$ cat src/rtl/mini_spi_pkg.sv
// Shared types and constants for the Mini_SPI datapath.
// Holds the shift-engine state encoding and the bit-order selector values.
package mini_spi_pkg;

  typedef enum logic [1:0] {
    IDLE  = 2'd0,
    SHIFT = 2'd1,
    DONE  = 2'd2
  } shifter_state_e;

  localparam logic MSB_FIRST = 1'b0;
  localparam logic LSB_FIRST = 1'b1;

endpackage

$ cat src/rtl/spi_shifter.sv
// Parametrised serial/parallel shift engine with parallel load, selectable bit
// order, full-duplex serial output and a frame bit counter with busy/done.
module spi_shifter
  import mini_spi_pkg::*;
#(
  parameter  int unsigned WIDTH = 8,
  localparam int unsigned CNT_W = $clog2(WIDTH + 1)
) (
  input  logic             clk,
  input  logic             clear,
  input  logic             load,
  input  logic [WIDTH-1:0] parallelIn,
  input  logic             lsbFirst,
  input  logic             shift,
  input  logic             serialIn,
  output logic             serialOut,
  output logic [WIDTH-1:0] q,
  output logic [CNT_W-1:0] bitCount,
  output logic             busy,
  output logic             done
);

  shifter_state_e   state_q, state_d;
  logic [WIDTH-1:0] shreg_q, shreg_d;
  logic [CNT_W-1:0] cnt_q, cnt_d;
  logic             busy_q, busy_d;
  logic             done_q, done_d;
  logic             dir_q, dir_d;

  logic [WIDTH-1:0] shifted_msb;
  logic [WIDTH-1:0] shifted_lsb;
  logic [CNT_W-1:0] cnt_inc;

  // A one-bit register has no neighbouring bits to move, so both orders
  // collapse to a plain capture of the serial input.
  if (WIDTH == 1) begin : g_w1
    assign shifted_msb = serialIn;
    assign shifted_lsb = serialIn;
  end else begin : g_wn
    assign shifted_msb = {shreg_q[WIDTH-2:0], serialIn};
    assign shifted_lsb = {serialIn, shreg_q[WIDTH-1:1]};
  end

  assign cnt_inc = cnt_q + CNT_W'(1);

  always_comb begin
    state_d = state_q;
    shreg_d = shreg_q;
    cnt_d   = cnt_q;
    busy_d  = busy_q;
    done_d  = 1'b0;
    dir_d   = dir_q;

    unique case (state_q)
      IDLE, DONE: begin
        busy_d  = 1'b0;
        state_d = IDLE;
        if (load) begin
          shreg_d = parallelIn;
          dir_d   = lsbFirst;
          cnt_d   = '0;
          busy_d  = 1'b1;
          state_d = SHIFT;
        end
      end
      SHIFT: begin
        if (load) begin
          shreg_d = parallelIn;
          dir_d   = lsbFirst;
          cnt_d   = '0;
        end else if (shift) begin
          shreg_d = (dir_q == LSB_FIRST) ? shifted_lsb : shifted_msb;
          cnt_d   = cnt_inc;
          if (cnt_inc == CNT_W'(WIDTH)) begin
            busy_d  = 1'b0;
            done_d  = 1'b1;
            state_d = DONE;
          end
        end
      end
      default: begin
        state_d = IDLE;
        busy_d  = 1'b0;
      end
    endcase
  end

  always_ff @(posedge clk or negedge clear) begin
    if (!clear) begin
      state_q <= IDLE;
      shreg_q <= '0;
      cnt_q   <= '0;
      busy_q  <= 1'b0;
      done_q  <= 1'b0;
      dir_q   <= MSB_FIRST;
    end else begin
      state_q <= state_d;
      shreg_q <= shreg_d;
      cnt_q   <= cnt_d;
      busy_q  <= busy_d;
      done_q  <= done_d;
      dir_q   <= dir_d;
    end
  end

  assign serialOut = (dir_q == LSB_FIRST) ? shreg_q[0] : shreg_q[WIDTH-1];
  assign q         = shreg_q;
  assign bitCount  = cnt_q;
  assign busy      = busy_q;
  assign done      = done_q;

endmodule
$ cat config.mk
export PLATFORM = asap7
export DESIGN_NAME = spi_shifter
export DESIGN_NICKNAME = d
export VERILOG_FILES = /design/src/rtl/mini_spi_pkg.sv /design/src/rtl/spi_shifter.sv
export SDC_FILE = /design/constraint.sdc
export NUM_CORES = 1
export LEC_CHECK = 0
export BUFFER_PORTS_ARGS = -buffer_cell BUFx2_ASAP7_75t_R
export CORE_MARGIN = 1
export CORE_UTILIZATION = 50
export CORNER = BC
export CTS_CLUSTER_SIZE = 12
export DETAILED_ROUTE_END_ITERATION = 8
export PLACE_DENSITY_LB_ADDON = 0.08
export SLEW_MARGIN = 10
export SYNTH_ARGS = -nofsm -noshare
export SYNTH_HDL_FRONTEND = slang
export SYNTH_SLANG_ARGS = --single-unit
$ cat constraint.sdc
# times in ps, capacitances in fF
create_clock -name clk -period 345 [get_ports clk]
set_clock_uncertainty 20 [all_clocks]
set_input_delay 51.75 -clock clk [delete_from_list [all_inputs] [get_ports clk]]
set_output_delay 51.75 -clock clk [all_outputs]
set_load 1 [all_outputs]
==> impl_metrics.py, run 1 <==
metrics = {
    "worst_hold_path": {
        "hp-class": "in -> async",
    },
    "synth": {
        "yosysUniqueCellTypes": 28,
        "yosysSeqAreaShare": 0.391,
        "synthCells": 112,
        "syn_avg_cell_area_um2": 0.138,
        "netlist.area_leader.share": 0.391,
        "synth.ff_latch_count": 16,
        "async_flop_share": 1.00,
        "synth_warnings": 1,
        "synth_area_leaders": "DFFASRHQNx1 (39%), OA31x2 (9.9%), AND2x2 (6.2%), OA211x2 (6.0%), AO21x1 (5.6%)",
        "syn-cell-area_um2": 15.5,
        "yosysTopAreaCell": "DFFASRHQNx1",
        "synth_flop_cell": "DFFASRHQNx1",
    },
    "routing": {
        "viasPerCell": 5.95,
        "route.m4.wl_um": 23,
        "drt-total-wl_um": 303,
        "route.detailed.drc": 0,
        "post_drt_wl_per_cell_um": 1.56,
        "drt-initial-drc-count": 15,
        "wl_m2_um": 105,
        "final_antenna_net_count": 0,
        "first_pass_iters": 2,
        "wl_m3_um": 156,
        "vias": 1155,
    },
    "global_routing": {
        "grt_util_all_layers": 0.0669,
        "grt_start_max_net_pins": 17,
        "grt_overflow_total": 0,
        "grt_pass1_wl_um": 499,
        "first_global_vias": 1208,
    },
    "die": {
        "core_um2": 29.7,
        "start_util": 0.521,
        "rows": 20,
        "die_w_um": 7.57,
        "io-pin-count": 29,
        "dieArea_um2": 57.3,
        "die_h_um": 7.57,
    },
    "worst_setup_path": {
        "path_class": "reg -> out",
        "critPathRequiredTime_ps": 273,
        "crit_arrival_ps": 165,
        "cp-end-kind": "output port",
        "cp-start-kind": "flop",
        "reg2reg_slack_ps": 142,
        "cp_max_fo": 14,
    },
    "final_layout": {
        "n_antenna_cell": 0,
        "final_cell_mix": "BUFx2 (31), INVx1 (16), DFFASRHQNx1 (16), TIEHIx1 (16), AND2x2 (11)",
        "multi_input_area_um2": 7.95,
        "drive_above_1_share": 0.468,
        "fin_area_um2": 19.2,
        "final_common_cell": "BUFx2",
        "nFillCells": 182,
        "layout.area.seq_um2": 6.07,
        "nNetsFinal": 169,
        "syn_to_final_growth_pct": 23.7,
        "fin_util": 0.645,
    },
    "sta": {
        "holdWs_ps": 2.24,
        "rsz0062_at_grt": "false",
        "fin_crit_ps": 237,
        "setup_violations": 0,
        "slew_viol_final": 0,
        "relSlewSlack": 0.727,
        "setup-tns-final_ps": 0,
        "fmax_mhz": 4220,
        "worstMarginPinSlew_ps": 87.3,
        "min_period_over_period": 0.687,
        "hold_violations": 0,
    },
    "pwr": {
        "p_leak_uw": 0.00941,
        "power_density_nw_per_um2": 12800,
        "ir_drop_mv": 6.15,
    },
    "clocking": {
        "path_clk_slew_ps": 22,
        "worstSkewPairLatency_ps": 32,
        "htreeDepth": 1,
        "clock_path_buffers": 2,
        "cts_made_buffers": 3,
        "cts_root_buf": "BUFx2",
        "cts.sinks": 16,
        "postCtsHoldBufs": 0,
        "cts_setup_buffers": 0,
        "cts.repair.resized": 0,
        "cts_tree": "done",
    },
    "placed_design": {
        "port_buffers": 28,
        "gp_congestion": 0.481,
        "post_dp_cell_area_um2": 18.8,
        "post-dp-hpwl_um": 233,
    },
    "job": {
        "timing.max_cap.violations": 0,
    },
    "status": {
        "status": "completed",
    },
}
[Yosys cell counts, types with 2 or more instances]
cell type / n
DFFASRHQNx1: 16
INVx1: 16
AND2x2: 11
AO21x1: 10
NAND2x1: 8
OA211x2: 8
OA31x2: 7
OA21x2: 5
OR3x1: 4
BUFx6f: 3
AND3x1: 2
AND4x1: 2
AOI21x1: 2
BUFx2: 2
NOR2x1: 2
OR5x1: 2
[report_power, final]
group,internal [uW],switching (uW),total (uW),leakage (uW)
Clock,24.8,23.0,47.8,0.000283
Combinational,54.9,48.1,103,0.00729
Sequential,78.4,16.8,95.2,0.00184
[per-layer routing]
layer / GRT usage / share of wire / up-vias
M1: - / - / 452
M2: 0.131 / 0.35 / 621
M3: 0.147 / 0.51 / 61
M4: 0.0207 / 0.076 / 21
M5: 0.0269 / 0.056 / 0
M6: 0 / 0 / 0
M7: 0 / 0 / -
[worst paths after layout]
kind                              from  cells after the start          end
min in group clk              lsbFirst                      3        dir_q
hold reg to reg            bitCount[1]                      1  bitCount[1]
max in group asynchronous        clear                      1         q[1]
hold / removal                   clear                      1         q[4]
setup reg to reg                 dir_q                      4         q[6]
setup / recovery                 dir_q                      3    serialOut
[worst max-delay path: stages (launching register included)]
cell,delay (ps)
DFFASRHQNx1,79
NAND2x1,22
OA21x2,18
BUFx2,13
[flip-flops by register name, summed over array words and instances (netlist names)]
signal    count
done          1
dir_q         1
q             8
bitCount      4
state_q       2
[final cells by class]
cell class / instances / area share
Clock buffer: 4 / 0.0205
Inverter: 18 / 0.0449
Multi-Input combinational cell: 72 / 0.414
Sequential cell: 16 / 0.316
Tap cell: 40 / 0.0608
Tie cell: 16 / 0.0365
Timing Repair Buffer: 28 / 0.106
[cell families after synthesis]
| logic type | count (synthesis) | share of synthesized area |
|---|---|---|
| compound gates | 36 | 0.295 |
| simple gates | 36 | 0.217 |
| buf+inv | 23 | 0.0931 |
| flops | 16 | 0.391 |
| other cells | 1 | 0.00282 |
[per-stage QoR]
step | instances | setup WS (ps) | total power, uW
2_1_floorplan | 127 | 167 | 173
3_3_place_gp | 190 | 145 | 200
3_5_place_dp | 190 | 144 | 201
4_1_cts | 194 | 107 | 248
5_1_grt | 194 | 101 | 255
6_report | 194 | 108 | 246
(Power assumes the default switching activity.)
==> run 2: changes to the inputs <==
- clock period: 345 -> 220 ps (I/O delays scaled with it)
==> run 2 against run 1 <==
Net effect: routed wire length is 0.33% higher; worst setup slack worse by 89 ps; via count is 0.17% lower; critical path depth stayed put; hold slack better by 3.4 ps; clock power is 55% higher; first-iteration DRC count is 33% lower; register-to-register slack worse by 110 ps; combinational power is 61% higher; highest routed layer unchanged.
==> impl_metrics.py, run 2 (synthesis results as in run 1) <==
metrics = {
    "clocking": {
        "htreeDepth": 1,
        "cts_root_buf": "BUFx2",
        "cts_setup_buffers": 0,
        "worstSkewPairLatency_ps": 32,
        "clock_path_buffers": 2,
        "cts_tree": "done",
        "cts_made_buffers": 3,
        "path_clk_slew_ps": 21,
        "cts.sinks": 16,
    },
    "sta": {
        "rsz0062_at_grt": "false",
        "min_period_over_period": 0.915,
        "fmax_mhz": 4970,
        "setup_slack_ps": 18.8,
        "setup_violations": 0,
        "hold_violations": 0,
        "worstMarginPinSlew_ps": 52.5,
        "slew_viol_final": 0,
        "fin_crit_ps": 201,
        "setup-tns-final_ps": 0,
        "relSlewSlack": 0.836,
    },
    "routing": {
        "route.detailed.drc": 0,
        "first_pass_iters": 3,
        "viasPerCell": 5.82,
        "vias": 1153,
        "drt-total-wl_um": 304,
        "drt-initial-drc-count": 10,
        "final_antenna_net_count": 0,
        "post_drt_wl_per_cell_um": 1.54,
    },
    "global_routing": {
        "grt_start_max_net_pins": 17,
        "grt_overflow_total": 0,
        "grt_util_all_layers": 0.0663,
        "first_global_vias": 1191,
        "grt_pass1_wl_um": 496,
    },
    "status": {
        "status": "completed",
    },
    "worst_setup_path": {
        "worst_r2r_endpoint": "q[4]",
        "path_class": "reg -> out",
        "critPathRequiredTime_ps": 167,
        "reg2reg_from": "state_q[0]",
        "crit_path_start": "dir_q",
        "cp_max_fo": 10,
        "r2r_cells": 3,
        "crit_arrival_ps": 148,
        "cp-end-kind": "output port",
        "reg2reg_slack_ps": 27,
        "cp-start-kind": "flop",
        "endpoint": "serialOut",
    },
    "placed_design": {
        "port_buffers": 28,
        "post-dp-hpwl_um": 236,
        "gp_congestion": 0.491,
        "pre_cts_slack_ps": 31.5,
    },
    "final_layout": {
        "final_cell_mix": "BUFx2 (34), INVx1 (16), DFFASRHQNx1 (16), TIEHIx1 (16), AND2x2 (11)",
        "largest_reg_flops": 8,
        "nFillCells": 181,
        "n_antenna_cell": 0,
        "drive_above_1_share": 0.481,
        "final_common_cell": "BUFx2",
        "syn_to_final_growth_pct": 25.7,
        "nNetsFinal": 173,
    },
    "job": {
        "timing.max_cap.violations": 0,
    },
    "pwr": {
        "ir_drop_mv": 9.47,
        "p_leak_uw": 0.00961,
        "power_density_nw_per_um2": 19900,
        "power_uw": 387,
    },
    "die": {
        "rows": 20,
        "io-pin-count": 29,
        "die_h_um": 7.57,
        "dieArea_um2": 57.3,
        "die_w_um": 7.57,
        "core_um2": 29.7,
        "start_util": 0.521,
    },
    "worst_hold_path": {
        "hold_depth": 3,
        "hp-class": "in -> reg",
    },
}
## run 2: cell types whose count changed in the layout (fill, tap and decap cells not counted), sizes merged
cell,change
BUF,+4
## run 2: what timing repair did
action                    CTS  global route
hold endpoints to repair   17             0
gates resized for setup     0             0
hold buffers                3             0
## run 2: critical path, cell delays in order (launching register included)
cell and delay, ps:
DFFASRHQNx1 55, BUFx3 28, OA21x2 19, BUFx2 13
## run 2: through the flow
step / instances / area, um^2 / hold slack [ps] / utilization
floorplan: 127 / 16.2 / -3.90 / -
global placement: 191 / 18.9 / 19.4 / 0.634
detailed placement: 191 / 18.9 / 19.8 / 0.634
CTS: 198 / 19.5 / 4.67 / 0.655
global route: 198 / 19.5 / 4.80 / 0.655
finish: 198 / 19.5 / 5.60 / 0.655
## run 2: power by group
group | leakage (uW) | switching (uW) | internal [uW]
Sequential | 0.00184 | 23.9 | 123
Clock | 0.000283 | 35.2 | 38.8
Combinational | 0.00749 | 78.6 | 87.7
## run 2: area by class of cell
cell class	instances	area, um^2	share of cell area
clock buffers	4	0.394	0.0202
repair buffers	32	2.35	0.121
well taps	40	1.17	0.0599
flip-flops and latches	16	6.07	0.311
multi-input cells	72	7.95	0.408
tie cells	16	0.700	0.0359
inverters	18	0.860	0.0442
## run 2: layer usage
| layer | global-route usage | wire [um] | vias up |
|---|---|---|---|
| M6 | 0 | 0 | 0 |
| M4 | 0.0214 | 22 | 19 |
| M5 | 0.0291 | 17 | 0 |
| M7 | 0 | 0 | - |
| M3 | 0.145 | 161 | 52 |
| M1 | - | - | 460 |
| M2 | 0.127 | 102 | 622 |
## run 2: how the worst min path moves through the flow
| stage | startpoint | end | slack [ps] |
|---|---|---|---|
| 2_1_floorplan | clear | bitCount[0] | -4 |
| 3_3_place_gp | clear | q[4] | 19 |
| 3_5_place_dp | clear | q[3] | 20 |
| 4_1_cts | load | dir_q | 5 |
| 5_1_grt | parallelIn[4] | q[4] | 5 |
| 6_report | load | dir_q | 6 |
==> run 3: changes to the inputs <==
--- a/config.mk
+++ b/config.mk
@@ -17,2 +17,3 @@
 export SYNTH_HDL_FRONTEND = slang
 export SYNTH_SLANG_ARGS = --single-unit
+export TNS_END_PERCENT = 1
==> constraint.sdc (replaced) <==
# times in ps, capacitances in fF
create_clock -name clk -period 220 [get_ports clk]
set_clock_uncertainty 20 [all_clocks]
set_input_delay 11 -clock clk [delete_from_list [all_inputs] [get_ports clk]]
set_output_delay 11 -clock clk [all_outputs]
set_load 1 [all_outputs]
==> run 3 against run 2 <==
Net effect: clock power fell by 29%; fmax fell by 1.6%; cell area grew 8.8%; register-to-register slack worse by 12 ps; cell count is 13% higher; non-clock buffer count grew 26; combinational power increased by 8%; sequential share of layout area is 2.5 points lower; routed wire length is 8.6% higher; first-iteration DRC count rose to 4.6 times the previous value; via count increased by 12%; critical path type is now reg -> reg; largest power group unchanged.
==> impl_metrics.py, run 3 (synthesis results as in run 1) <==
metrics = {
    "die": {
        "dieArea_um2": 57.3,
        "rows": 20,
        "start_util": 0.521,
        "die_w_um": 7.57,
        "io-pin-count": 29,
        "die_h_um": 7.57,
        "core_um2": 29.7,
    },
    "final_layout": {
        "multi_input_area_um2": 7.95,
        "syn_to_final_growth_pct": 36.8,
        "fin_area_um2": 21.2,
        "layout.area.seq_um2": 6.07,
        "nFillCells": 179,
        "largest_reg_flops": 8,
        "nNetsFinal": 199,
        "n_antenna_cell": 0,
        "final_common_cell": "BUFx2",
        "fin_cells": 223,
        "drive_above_1_share": 0.552,
        "final_cell_mix": "BUFx2 (60), INVx1 (16), DFFASRHQNx1 (16), TIEHIx1 (16), AND2x2 (11)",
    },
    "worst_setup_path": {
        "crit_slowest_cell": "DFFASRHQNx1",
        "reg2reg_from": "state_q[0]",
        "cp_max_fo": 14,
        "crit_buf_inv": 1,
        "crit_path_cell_trace": "OR2x4 > NAND2x2 > OA31x2 > BUFx2",
        "crit_path_start": "state_q[0]",
        "critPathMaxStageDelay_ps": 61,
        "cp-start-kind": "flop",
        "path_class": "reg -> reg",
        "critPathRequiredTime_ps": 221,
        "cp-end-kind": "flop",
        "cp_top_family": "simple AND/OR/NAND/NOR gates",
        "crit_arrival_ps": 206,
    },
    "placed_design": {
        "post-dp-hpwl_um": 241,
        "gp_congestion": 0.490,
        "place_inst": 191,
        "post_dp_cell_area_um2": 18.9,
        "port_buffers": 28,
    },
    "sta": {
        "worstMarginPinSlew_ps": 51.4,
        "setup_violations": 0,
        "hold_violations": 0,
        "fmax_mhz": 4890,
        "fin_crit_ps": 205,
        "rsz0062_at_grt": "false",
        "relSlewSlack": 0.839,
        "slew_viol_final": 0,
        "setup-tns-final_ps": 0,
        "min_period_over_period": 0.930,
    },
    "clocking": {
        "cts_tree": "done",
        "postCtsHoldBufs": 29,
        "path_clk_slew_ps": 20,
        "cts_made_buffers": 3,
        "worstSkewPairLatency_ps": 32,
        "cts_setup_buffers": 0,
        "cts.sinks": 16,
        "htreeDepth": 1,
        "cts_root_buf": "BUFx2",
        "clock_path_buffers": 2,
        "cts.repair.resized": 0,
    },
    "routing": {
        "viasPerCell": 5.80,
        "first_pass_iters": 2,
        "drt-total-wl_um": 330,
        "drt-initial-drc-count": 46,
        "route.detailed.drc": 0,
        "final_antenna_net_count": 0,
        "vias": 1293,
        "post_drt_wl_per_cell_um": 1.48,
    },
    "worst_hold_path": {
        "hp-class": "in -> reg",
        "worstHoldStart": "load",
    },
    "status": {
        "status": "completed",
    },
    "global_routing": {
        "grt_use_m3": 0.166,
        "grt_pass1_wl_um": 536,
        "grt_util_all_layers": 0.0723,
        "m4_usage": 0.0200,
        "grt_overflow_total": 0,
        "first_global_vias": 1332,
        "busiest_layer": "M3",
        "m2_usage": 0.137,
        "grt_start_max_net_pins": 17,
    },
    "pwr": {
        "p_leak_uw": 0.0106,
        "power_density_nw_per_um2": 17800,
        "ir_drop_mv": 8.71,
    },
    "job": {
        "timing.max_cap.violations": 0,
    },
}
[run 3: worst paths after layout]
kind / to / slack (ps) / depth (start not counted)
min reg2reg: bitCount[1] / 26 / 1
max: q[7] / 15 / 4
max in group asynchronous: done / 160 / 5
min in group asynchronous: q[3] / 7 / 5
min: bitCount[3] / 2 / 4
max reg2reg: q[7] / 15 / 4
[run 3: worst min-delay path: cells and delay by family]
family	cells	cell delay, ps
buffers and inverters	3	35
AOI/OAI and AO/OA	1	20
[run 3: metrics by stage]
stage / total power (uW) / setup slack, ps / util / hold WS (ps)
final: 378 / 15.4 / 0.713 / 1.96
after global routing: 392 / 13.3 / 0.713 / 1.49
after CTS: 380 / 17.5 / 0.713 / 0.670
after detailed placement: 316 / 30.6 / 0.634 / -2.49
after global placement: 315 / 33.4 / 0.634 / -2.58
after floorplan: 272 / 42.4 / - / -25.9
[run 3: metal layers]
metal | share of wire | routed length (um) | vias to the layer above
M2 | 0.32 | 106 | 689
M4 | 0.079 | 26 | 22
M7 | 0 | 0 | -
M1 | - | - | 511
M6 | 0 | 0 | 0
M5 | 0.042 | 14 | 0
M3 | 0.55 | 182 | 71
[run 3: area by class of cell]
class | count | share of cell area
well taps | 40 | 0.0550
multi-input cells | 72 | 0.375
inverters | 18 | 0.0406
tie cells | 16 | 0.0330
repair buffers | 58 | 0.200
flip-flops and latches | 16 | 0.286
clock buffers | 3 | 0.0103
[run 3: power by group]
group / total (uW) / switching [uW] / internal [uW]
clock network: 52.4 / 33.8 / 18.6
logic: 179 / 82.5 / 96.7
registers: 147 / 23.8 / 123
